**config.mk**
```make
export PLATFORM = ihp-sg13g2
export DESIGN_NAME = popcount_window_acc
export DESIGN_NICKNAME = d
export VERILOG_FILES = /design/src/rtl/popcount_pkg.sv /design/src/rtl/popcount_window_acc_sat_clamp.sv /design/src/rtl/popcount_window_acc.sv
export SDC_FILE = /design/constraint.sdc
export NUM_CORES = 1
export LEC_CHECK = 0
export ABC_AREA = 1
export BUFFER_PORTS_ARGS = -buffer_cell sg13g2_buf_4
export CORE_MARGIN = 25
export CORE_UTILIZATION = 35
export CTS_BUF_LIST = sg13g2_buf_4
export DETAILED_ROUTE_END_ITERATION = 12
export MAX_ROUTING_LAYER = Metal4
export REMOVE_ABC_BUFFERS = 1
export SLEW_MARGIN = 20
export SYNTH_ARGS = -nofsm -noshare
export SYNTH_HDL_FRONTEND = slang
export SYNTH_SLANG_ARGS = --single-unit
```
**constraint.sdc**
```tcl
create_clock -name clk -period 1.2 [get_ports clk]
set_input_delay 0.06 -clock clk [delete_from_list [all_inputs] [get_ports clk]]
set_output_delay 0.06 -clock clk [all_outputs]
set_load 0.01 [all_outputs]
```
**src/rtl/popcount_pkg.sv**
```systemverilog
// Shared definitions for consumers of the 8-bit popcount stage:
// sample width and maximum, window FSM states, and the saturating clamp.
package popcount_pkg;

  localparam int POPCNT_W   = 4;
  localparam int POPCNT_MAX = 8;

  typedef enum logic {
    ACCUM = 1'b0,
    HOLD  = 1'b1
  } acc_state_t;

  // An 8-bit popcount can never exceed 8; larger codes are treated as 8.
  function automatic logic [POPCNT_W-1:0] clamp_cnt(input logic [POPCNT_W-1:0] c);
    return (c > POPCNT_W'(POPCNT_MAX)) ? POPCNT_W'(POPCNT_MAX) : c;
  endfunction

endpackage

```
**src/rtl/popcount_window_acc_sat_clamp.sv**
```systemverilog
// Combinational clamp of one popcount sample plus the updated running maximum.
// Reusable by any consumer of the popcount stage.
module popcount_sat_clamp
  import popcount_pkg::*;
(
  input  logic [POPCNT_W-1:0] i_count,
  input  logic [POPCNT_W-1:0] i_max,
  output logic [POPCNT_W-1:0] o_clamped,
  output logic [POPCNT_W-1:0] o_new_max
);

  logic [POPCNT_W-1:0] w_clamped;

  assign w_clamped = clamp_cnt(i_count);
  assign o_clamped = w_clamped;
  assign o_new_max = (w_clamped > i_max) ? w_clamped : i_max;

endmodule

```
**src/rtl/popcount_window_acc.sv**
```systemverilog
// Window accumulator of clamped popcount samples with sum/max result on a valid/ready port.
// Optional sticky over-threshold flag enabled by defining POPACC_OVER_EN.
module popcount_window_acc
  import popcount_pkg::*;
#(
  parameter  int WINDOW_LEN = 16,
  localparam int SUM_W      = $clog2(WINDOW_LEN * POPCNT_MAX + 1)
`ifdef POPACC_OVER_EN
  ,
  parameter  int OVER_THRESH = 6
`endif
) (
  input  logic                clk,
  input  logic                rst,
  input  logic                in_valid,
  output logic                in_ready,
  input  logic [POPCNT_W-1:0] in_count,
  output logic                out_valid,
  input  logic                out_ready,
  output logic [SUM_W-1:0]    out_sum,
  output logic [POPCNT_W-1:0] out_max
`ifdef POPACC_OVER_EN
  ,
  output logic                out_over
`endif
);

  localparam logic [7:0] LAST_IDX = 8'(WINDOW_LEN - 1);

  acc_state_t          r_state;
  logic [7:0]          r_cnt;
  logic [SUM_W-1:0]    r_acc;
  logic [POPCNT_W-1:0] r_max;
  logic [SUM_W-1:0]    r_out_sum;
  logic [POPCNT_W-1:0] r_out_max;
  logic                r_out_valid;

  logic [POPCNT_W-1:0] w_clamped;
  logic [POPCNT_W-1:0] w_new_max;
  logic [SUM_W-1:0]    w_sum_next;
  logic                w_accept;
  logic                w_last;

  popcount_sat_clamp u_clamp (
    .i_count   (in_count),
    .i_max     (r_max),
    .o_clamped (w_clamped),
    .o_new_max (w_new_max)
  );

  assign w_accept   = (r_state == ACCUM) && in_valid;
  assign w_last     = (r_cnt == LAST_IDX);
  assign w_sum_next = r_acc + SUM_W'(w_clamped);

  always_ff @(posedge clk or posedge rst) begin
    if (rst) begin
      r_state     <= ACCUM;
      r_cnt       <= '0;
      r_acc       <= '0;
      r_max       <= '0;
      r_out_sum   <= '0;
      r_out_max   <= '0;
      r_out_valid <= 1'b0;
    end else if (r_state == ACCUM) begin
      if (w_accept) begin
        if (w_last) begin
          r_out_sum   <= w_sum_next;
          r_out_max   <= w_new_max;
          r_out_valid <= 1'b1;
          r_acc       <= '0;
          r_max       <= '0;
          r_cnt       <= '0;
          r_state     <= HOLD;
        end else begin
          r_acc <= w_sum_next;
          r_max <= w_new_max;
          r_cnt <= r_cnt + 8'd1;
        end
      end
    end else if (out_ready) begin
      // Handshake cycle never accepts a sample: one bubble per window.
      r_out_valid <= 1'b0;
      r_state     <= ACCUM;
    end
  end

`ifdef POPACC_OVER_EN
  logic r_over;
  logic r_out_over;
  logic w_over_hit;

  assign w_over_hit = int'(w_clamped) > OVER_THRESH;

  always_ff @(posedge clk or posedge rst) begin
    if (rst) begin
      r_over     <= 1'b0;
      r_out_over <= 1'b0;
    end else if (w_accept) begin
      if (w_last) begin
        r_out_over <= r_over | w_over_hit;
        r_over     <= 1'b0;
      end else begin
        r_over <= r_over | w_over_hit;
      end
    end
  end

  assign out_over = r_out_over;
`endif

  assign in_ready  = (r_state == ACCUM);
  assign out_valid = r_out_valid;
  assign out_sum   = r_out_sum;
  assign out_max   = r_out_max;

endmodule

```
==> results of run 1 <==
## power by group
group | internal [uW] | switching, uW
Combinational | 321 | 354
Clock | 289 | 270
Sequential | 1980 | 136
## cell usage in the layout, fill, tap and decap left out, drive strengths merged, types with 3 or more instances in the layout
cell	n
a21o	4
a21oi	8
buf	43
dfrbpq	34
inv	30
mux2	6
nand2	36
nand2b	3
nand3	9
nor2	18
nor2b	5
o21ai	13
xnor2	9
## per-stage QoR
stage / setup slack, ns / cell area [um^2]
final: 0.09596 / 3602
after global routing: 0.01001 / 3602
after CTS: 0.07072 / 3587
after detailed placement: 0.06825 / 3407
after global placement: 0.09763 / 3407
after floorplan: -0.03188 / 2959
## cell families (layout without fill, tap and decap cells)
logic type / after synthesis / in the layout
xor+xnor: 10 / 10
compound gates: 27 / 27
simple gates: 76 / 76
flops: 34 / 34
buf+inv: 28 / 74
mux: 6 / 6
## sequential cells by signal, indices dropped and copies added, names as in the netlist
register   count
out_sum        8
r_acc          8
r_cnt          8
out_max        4
r_max          4
out_valid      1
r_state        1
## final timing paths
kind                            slack, ns  cells past startpoint       end
min in group asynchronous            0.23                      2  r_acc[4]
worst min register to register       0.29                      2  r_cnt[1]
max in group asynchronous            0.71                      4  r_max[0]
worst max-delay path                  0.1                     10  r_acc[7]
worst max register to register        0.1                     10  r_acc[7]
worst min-delay path                 0.09                      3  r_max[3]
## layout make-up
| type | count | area, um^2 |
|---|---|---|
| flip-flops and latches | 34 | 1666 |
| multi-input cells | 119 | 1165 |
| repair buffers | 35 | 464.5 |
| clock buffers | 9 | 130.6 |
| clock inverters | 6 | 32.66 |
| inverters | 24 | 143.3 |
| fillers | 516 | 4716 |
## routing by layer
layer	track usage [%]	vias to the layer above
Metal1	-	692
Metal2	9.091	535
Metal3	6.296	12
Metal4	0	0
Metal5	-	-
## worst register-to-register path, stage delays in order (launching register included)
cell and delay (ns):
dfrbpq_1 0.19, inv_1 0.05, nor2_2 0.09, a21oi_2 0.09, nand2_2 0.04, nand3_1 0.09, nand2_2 0.07, nand4_1 0.17
nand2_2 0.07, nand3_1 0.09, nand2_1 0.04
## repair_timing
| item | CTS | global route |
|---|---|---|
| resized for setup | 0 | 3 |
| endpoints found under the setup margin | 0 | 17 |
| hold buffers | 1 | 0 |
| hold endpoints to repair | 1 | 0 |
==> summary.md, run 1 <==
| Metric | Value |
|---|---|
| Crit path arrival time | `about 1.2 ns` |
| Simple-gate portion of the synthesized area | `20.81%` |
| Fin cells | `between 200 and 250` |
| Rel. slew slack | `90.82%` |
| Gr usage total | `5.241%` |
| Clk slew on worst S/H paths | `0.04 ns` |
| # nets final | `roughly 230` |
| Cells after Synth | `181` |
| Leak | `0.3137 uW` |
| Outcome | `finished clean` |
| Drt first pass iters | `4` |
| Share of layout cells above drive strength 1 | `20.70%` |
| Worst clock skew | `roughly 0.0028 ns` |
| WS Path Type | `reg2reg` |
| Final Hold Viols | `0` |
| Worst Path Buf+Inv | `1` |
| CP endpoint kind | `flop` |
| WHS | `0.09436 ns` |
| Initial drt markers | `47` |
| Pin count of the biggest net entering global routing | `9` |
| RePlAce Congestion | `0.5944` |
| CTS sink cnt | `34` |
| Least-Margin Pin Slew | `around 0.23 ns` |
| Well Taps | `0` |
| Layout area overhead | `20.08%` |
| Die W | `142.6 um` |
| Num CTS Buffers | `9` |
| Max Cap Viol | `0` |
| First-pass GRT wire length | `8316 um` |
| Root buffer cell | `buf_4` |
| Number of distinct library cells after synthesis | `27` |
| Routed vias | `1239` |
| Multiplexer area fraction after synthesis | `3.630%` |
| Finished Core Util | `approximately 43%` |
| Critical Path Most Common Cell | `nand2_2` |
| Xor/xnor share of the synthesized area | `4.840%` |
| Later-pin clock latency in the skew report | `0.22 ns` |
| Cell Count Post-Placement | `211` |
| Vias in the first global route | `1348` |
| N_diodes | `0` |
| Post-synth top area cell | `dfrbpq_1` |
| Total Power | `3352 uW` |
| Final ANT Viol Nets | `0` |
| Synth area leaders | `dfrbpq_1, nand2_1, xnor2_1` |
| P per Cell Area | `930.6 nW/um^2` |
| Die area | `slightly above 20000 um^2` |
| Tmin final | `1.104 ns` |
| Worst Setup SP | `r_acc[0]` |
| Max Slew Vio Count | `0` |
| Crit-path max cell delay | `0.19 ns` |
| Io pins | `22` |
| Cell Rows | `24` |
| Reg2reg start | `r_acc[0]` |
| VDD IR max | `13.54 mV` |
| Synth cell count leaders | `dfrbpq_1, nand2_1, inv_1` |
| HP Class | `in2reg` |
| CTS tree | `done` |
| Cell Chain, Critical Path | `inv_1, nor2_2, a21oi_2, nand2_2, nand3_1, nand2_2, nand4_1, nand2_2, nand3_1, nand2_1` |
| Wire per inst | `22.06 um` |
| Most frequent cell after synthesis | `dfrbpq_1` |
| Initial antenna violation count | `0` |
| Post-Syn Area | `between 2000 and 3000 um^2` |
| DR vias/cell | `~5.5` |
| Tcrit/Tclk final | `92.00%` |
| Final setup fails | `0` |
| FMAX | `between 900 and 1000 MHz` |
| DP Wirelength | `roughly 3900 um` |
| Compound-Gate Fraction of Synth Area | `9.073%` |
| Top Metal Used | `Metal4` |
| Metal3 WL | `~2400 um` |
| Max FO, Critical Path | `4` |
| Required time of the critical path | `~1.3 ns` |
| H-tree levels | `3` |
| Hold path startpoint | `in_count[3]` |
| Port Buffers | `21` |
| Number of synthesized register bits | `34` |
| Crit path launch type | `flop` |
| Delay-heaviest family, CP | `simple AND/OR/NAND/NOR gates` |
| Post-CTS setup buffer count | `0` |
| Synth Area per Inst | `about 17 um^2` |
| WL Metal4 | `55 um` |
| Wire length on Metal2 | `2569 um` |
| Combinational family with the most area after synthesis | `simple AND/OR/NAND/NOR gates` |
| Worst path slowest cell | `dfrbpq_1` |
| Syn. warnings | `1` |
| Sequential fraction of the synthesis area | `55.54%` |
| Final WL | `around 5000 um` |
| Die Height | `142.6 um` |
| Total gr overflow | `0` |
| Top cell type's share of synthesized area | `55.54%` |
| Clock Tree Buf Depth | `2` |
| Most common flop cell mapped by yosys | `dfrbpq_1` |
| Core Footprint | `around 8300 um^2` |
| Post-route DRC violation count | `0` |
| Unrepaired setup endpoints after global routing | `false` |
| Initial core utilization | `36.06%` |
| Setup tns final | `0 ns` |
| Pins over their fanout limit | `0` |
Note: power is estimated with default switching activity, not from simulation.
==> run 2, diff against run 1 <==
- CORE_UTILIZATION: 35 -> 36
- CTS_BUF_LIST: sg13g2_buf_4 -> sg13g2_buf_16
==> run 2 against run 1 <==
Effect of this change: critical path depth decreased by 2; global-route usage about the same; core utilization increased by 5.8 points; non-clock buffer count increased by 3; count of clock-buffer cells in the layout unchanged; hold slack got worse by 0.038 ns; sequential cell count unchanged; cell area increased by 7.5%; die area decreased by 1.8%; critical path type unchanged.
==> summary.md, run 2 (same netlist as run 1, synthesis figures left out) <==
| Metric | Value |
|---|---|
| Root buffer cell | `buf_16` |
| Worst clock skew | `0.001590 ns (-0.001257 ns)` |
| Total gr overflow | `0 (unchanged)` |
| Later-pin clock latency in the skew report | `0.16 ns (-0.06 ns)` |
| WS Path Type | `reg2reg` |
| CTS sink cnt | `34 (unchanged)` |
| Max Slew Vio Count | `0 (unchanged)` |
| Total Power | `4298 uW (+28%)` |
| Reg2reg start | `r_cnt[0]` |
| Fin cells | `230 (+1.3%)` |
| FF-to-FF End | `out_sum[6]` |
| CP endpoint kind | `flop` |
| VDD IR max | `6.103 mV (-55%)` |
| Wire per inst | `21.58 um (-2.2%)` |
| CTS tree | `done` |
| Clock Tree Buf Depth | `2 (unchanged)` |
| Metal3 WL | `2296 um (-3.6%)` |
| Worst path slowest cell | `dfrbpq_1` |
| Rel. slew slack | `91.30% (+0.48 points)` |
| # nets final | `234 (+1.3%)` |
| Final Hold Viols | `0 (unchanged)` |
| Final setup fails | `0 (unchanged)` |
| Gr usage total | `5.271% (+0.030 points)` |
| Setup tns final | `0 ns (unchanged)` |
| Final instance area | `3872 um^2 (+7.5%)` |
| Most common cell after layout, fill and taps aside | `dfrbpq_1` |
| RePlAce Congestion | `0.5971 (+0.45%)` |
| Die Height | `141.3 um (-0.91%)` |
| Unrepaired setup endpoints after global routing | `true` |
| Area post-placement | `3384 um^2 (-0.69%)` |
| Initial drt markers | `70 (+49%)` |
| Die area | `19960 um^2 (-1.8%)` |
| Clk slew on worst S/H paths | `0.02 ns (-0.02 ns)` |
| Max FO, Critical Path | `6 (+2)` |
| Initial core utilization | `38.03% (+2.0 points)` |
| FMAX | `916.7 MHz (+1.2%)` |
| First-pass GRT wire length | `8157 um (-1.9%)` |
| Required time of the critical path | `1.22 ns (-0.09 ns)` |
| Cell Rows | `23 (-4.2%)` |
| CTS hold repair buffers | `0 (-1)` |
| Layout area overhead | `29.10%` |
| WL Metal4 | `112 um (+100%)` |
| Setup WS post-layout | `0.1092 ns (+0.01321 ns)` |
| Crit-path max cell delay | `0.19 ns (about the same)` |
| Well Taps | `0 (unchanged)` |
| Top Metal Used | `Metal4` |
| Tmin final | `1.091 ns (-0.01321 ns)` |
| Worst Setup SP | `r_cnt[0]` |
| Port Buffers | `21 (unchanged)` |
| Tcrit/Tclk final | `90.90% (-1.1 points)` |
| H-tree levels | `3 (unchanged)` |
| Final ANT Viol Nets | `0 (unchanged)` |
| Wire length on Metal2 | `2554 um (-0.58%)` |
| Crit path launch type | `flop` |
| Crit path arrival time | `1.11 ns (-0.10 ns)` |
| Share of layout cells above drive strength 1 | `20.87% (+0.16 points)` |
| N_diodes | `0 (unchanged)` |
| Cell Count Post-Placement | `212 (+0.47%)` |
| Pin count of the biggest net entering global routing | `9 (unchanged)` |
| Num CTS Buffers | `9 (unchanged)` |
| P per Cell Area | `1110 nW/um^2 (+19%)` |
| DP Worst Slack | `0.03720 ns (-0.03105 ns)` |
| Pins over their fanout limit | `0 (unchanged)` |
| Drt first pass iters | `4 (unchanged)` |
| Max Cap Viol | `0 (unchanged)` |
| Initial antenna violation count | `0 (unchanged)` |
| HP Class | `in2reg` |
| Leak | `0.2777 uW (-11%)` |
| Hold path startpoint | `out_ready` |
| Commonest non-fill, non-tap cells in the layout | `dfrbpq_1, inv_1, nand2_1` |
| Die W | `141.3 um (-0.91%)` |
| Worst R2R Setup Slack | `0.11 ns (about the same)` |
| Routed vias | `1266 (+2.2%)` |
| Final WL | `4963 um (-0.88%)` |
| Core Footprint | `7887 um^2 (-5.2%)` |
| Least-Margin Pin Slew | `0.2180 ns (-0.01204 ns)` |
| Worst Setup EP | `out_sum[6]` |
| Cell Chain, Critical Path | `nand2_1, nor2_1, nand2_1, nor3_2, and2_1, buf_8, nand3_1, o21ai_1` |
| Vias in the first global route | `1372 (+1.8%)` |
| Outcome | `finished clean` |
| DP Wirelength | `3741 um (-4.6%)` |
| Critical Path Most Common Cell | `nand2_1` |
| Post-route DRC violation count | `0 (unchanged)` |
| DR vias/cell | `5.504 (+0.85%)` |
| Io pins | `22 (unchanged)` |
| FF-to-FF path depth | `8 (-2)` |
[run 2: cell types whose count changed in the layout (fill, tap and decap cells not counted), sizes merged]
cell / previous run / this run
dlygate4sd3: 1 / 0
buf: 43 / 47
[run 2: how the worst min path moves through the flow]
| stage | endpoint | depth (start not counted) | slack [ns] |
|---|---|---|---|
| detailed placement | r_state | 2 | 0.22 |
| floorplan | r_state | 1 | 0.13 |
| global placement | r_state | 2 | 0.21 |
| finish | r_state | 2 | 0.06 |
| global route | r_state | 2 | 0.04 |
| CTS | r_state | 2 | 0.04 |
[run 2: final cells by class]
| cell class | instances | area (um^2) |
|---|---|---|
| multi-input combinational | 119 | 1172 |
| clock inverter | 6 | 32.66 |
| clock buffer | 9 | 408.2 |
| inverter | 24 | 145.2 |
| timing repair buffer | 38 | 446.3 |
| fill | 461 | 4015 |
| sequential | 34 | 1667 |
[run 2: layer usage]
layer,vias to the layer above,GRT usage (%)
Metal4,0,0
Metal2,547,9.267
Metal3,14,6.246
Metal5,-,-
Metal1,705,-
[run 2: per-stage QoR]
| stage | util [%] | hold slack [ns] |
|---|---|---|
| final | 49.09 | 0.05662 |
| after global routing | 49.09 | 0.04238 |
| after CTS | 48.49 | 0.04420 |
| after detailed placement | 42.90 | 0.2163 |
| after global placement | 42.90 | 0.2143 |
| after floorplan | - | 0.1338 |
[run 2: critical path, delay by kind of cell (launching register included)]
kind | cells | cell delay, ns
AND/OR/NAND/NOR | 6 | 0.61
flip-flops | 1 | 0.19
buffers and inverters | 1 | 0.09
AO/OA/AOI/OAI | 1 | 0.06
[run 2: power breakdown]
group          switching, uW  total, uW  internal [uW]
logic                    346        662            316
clock network            404       1510           1100
registers                139       2130           1990
total                    888       4300           3410
[run 2: timing repair]
item,CTS,global route
setup endpoints to repair,0,10
setup buffers,0,3
resized for setup,0,7
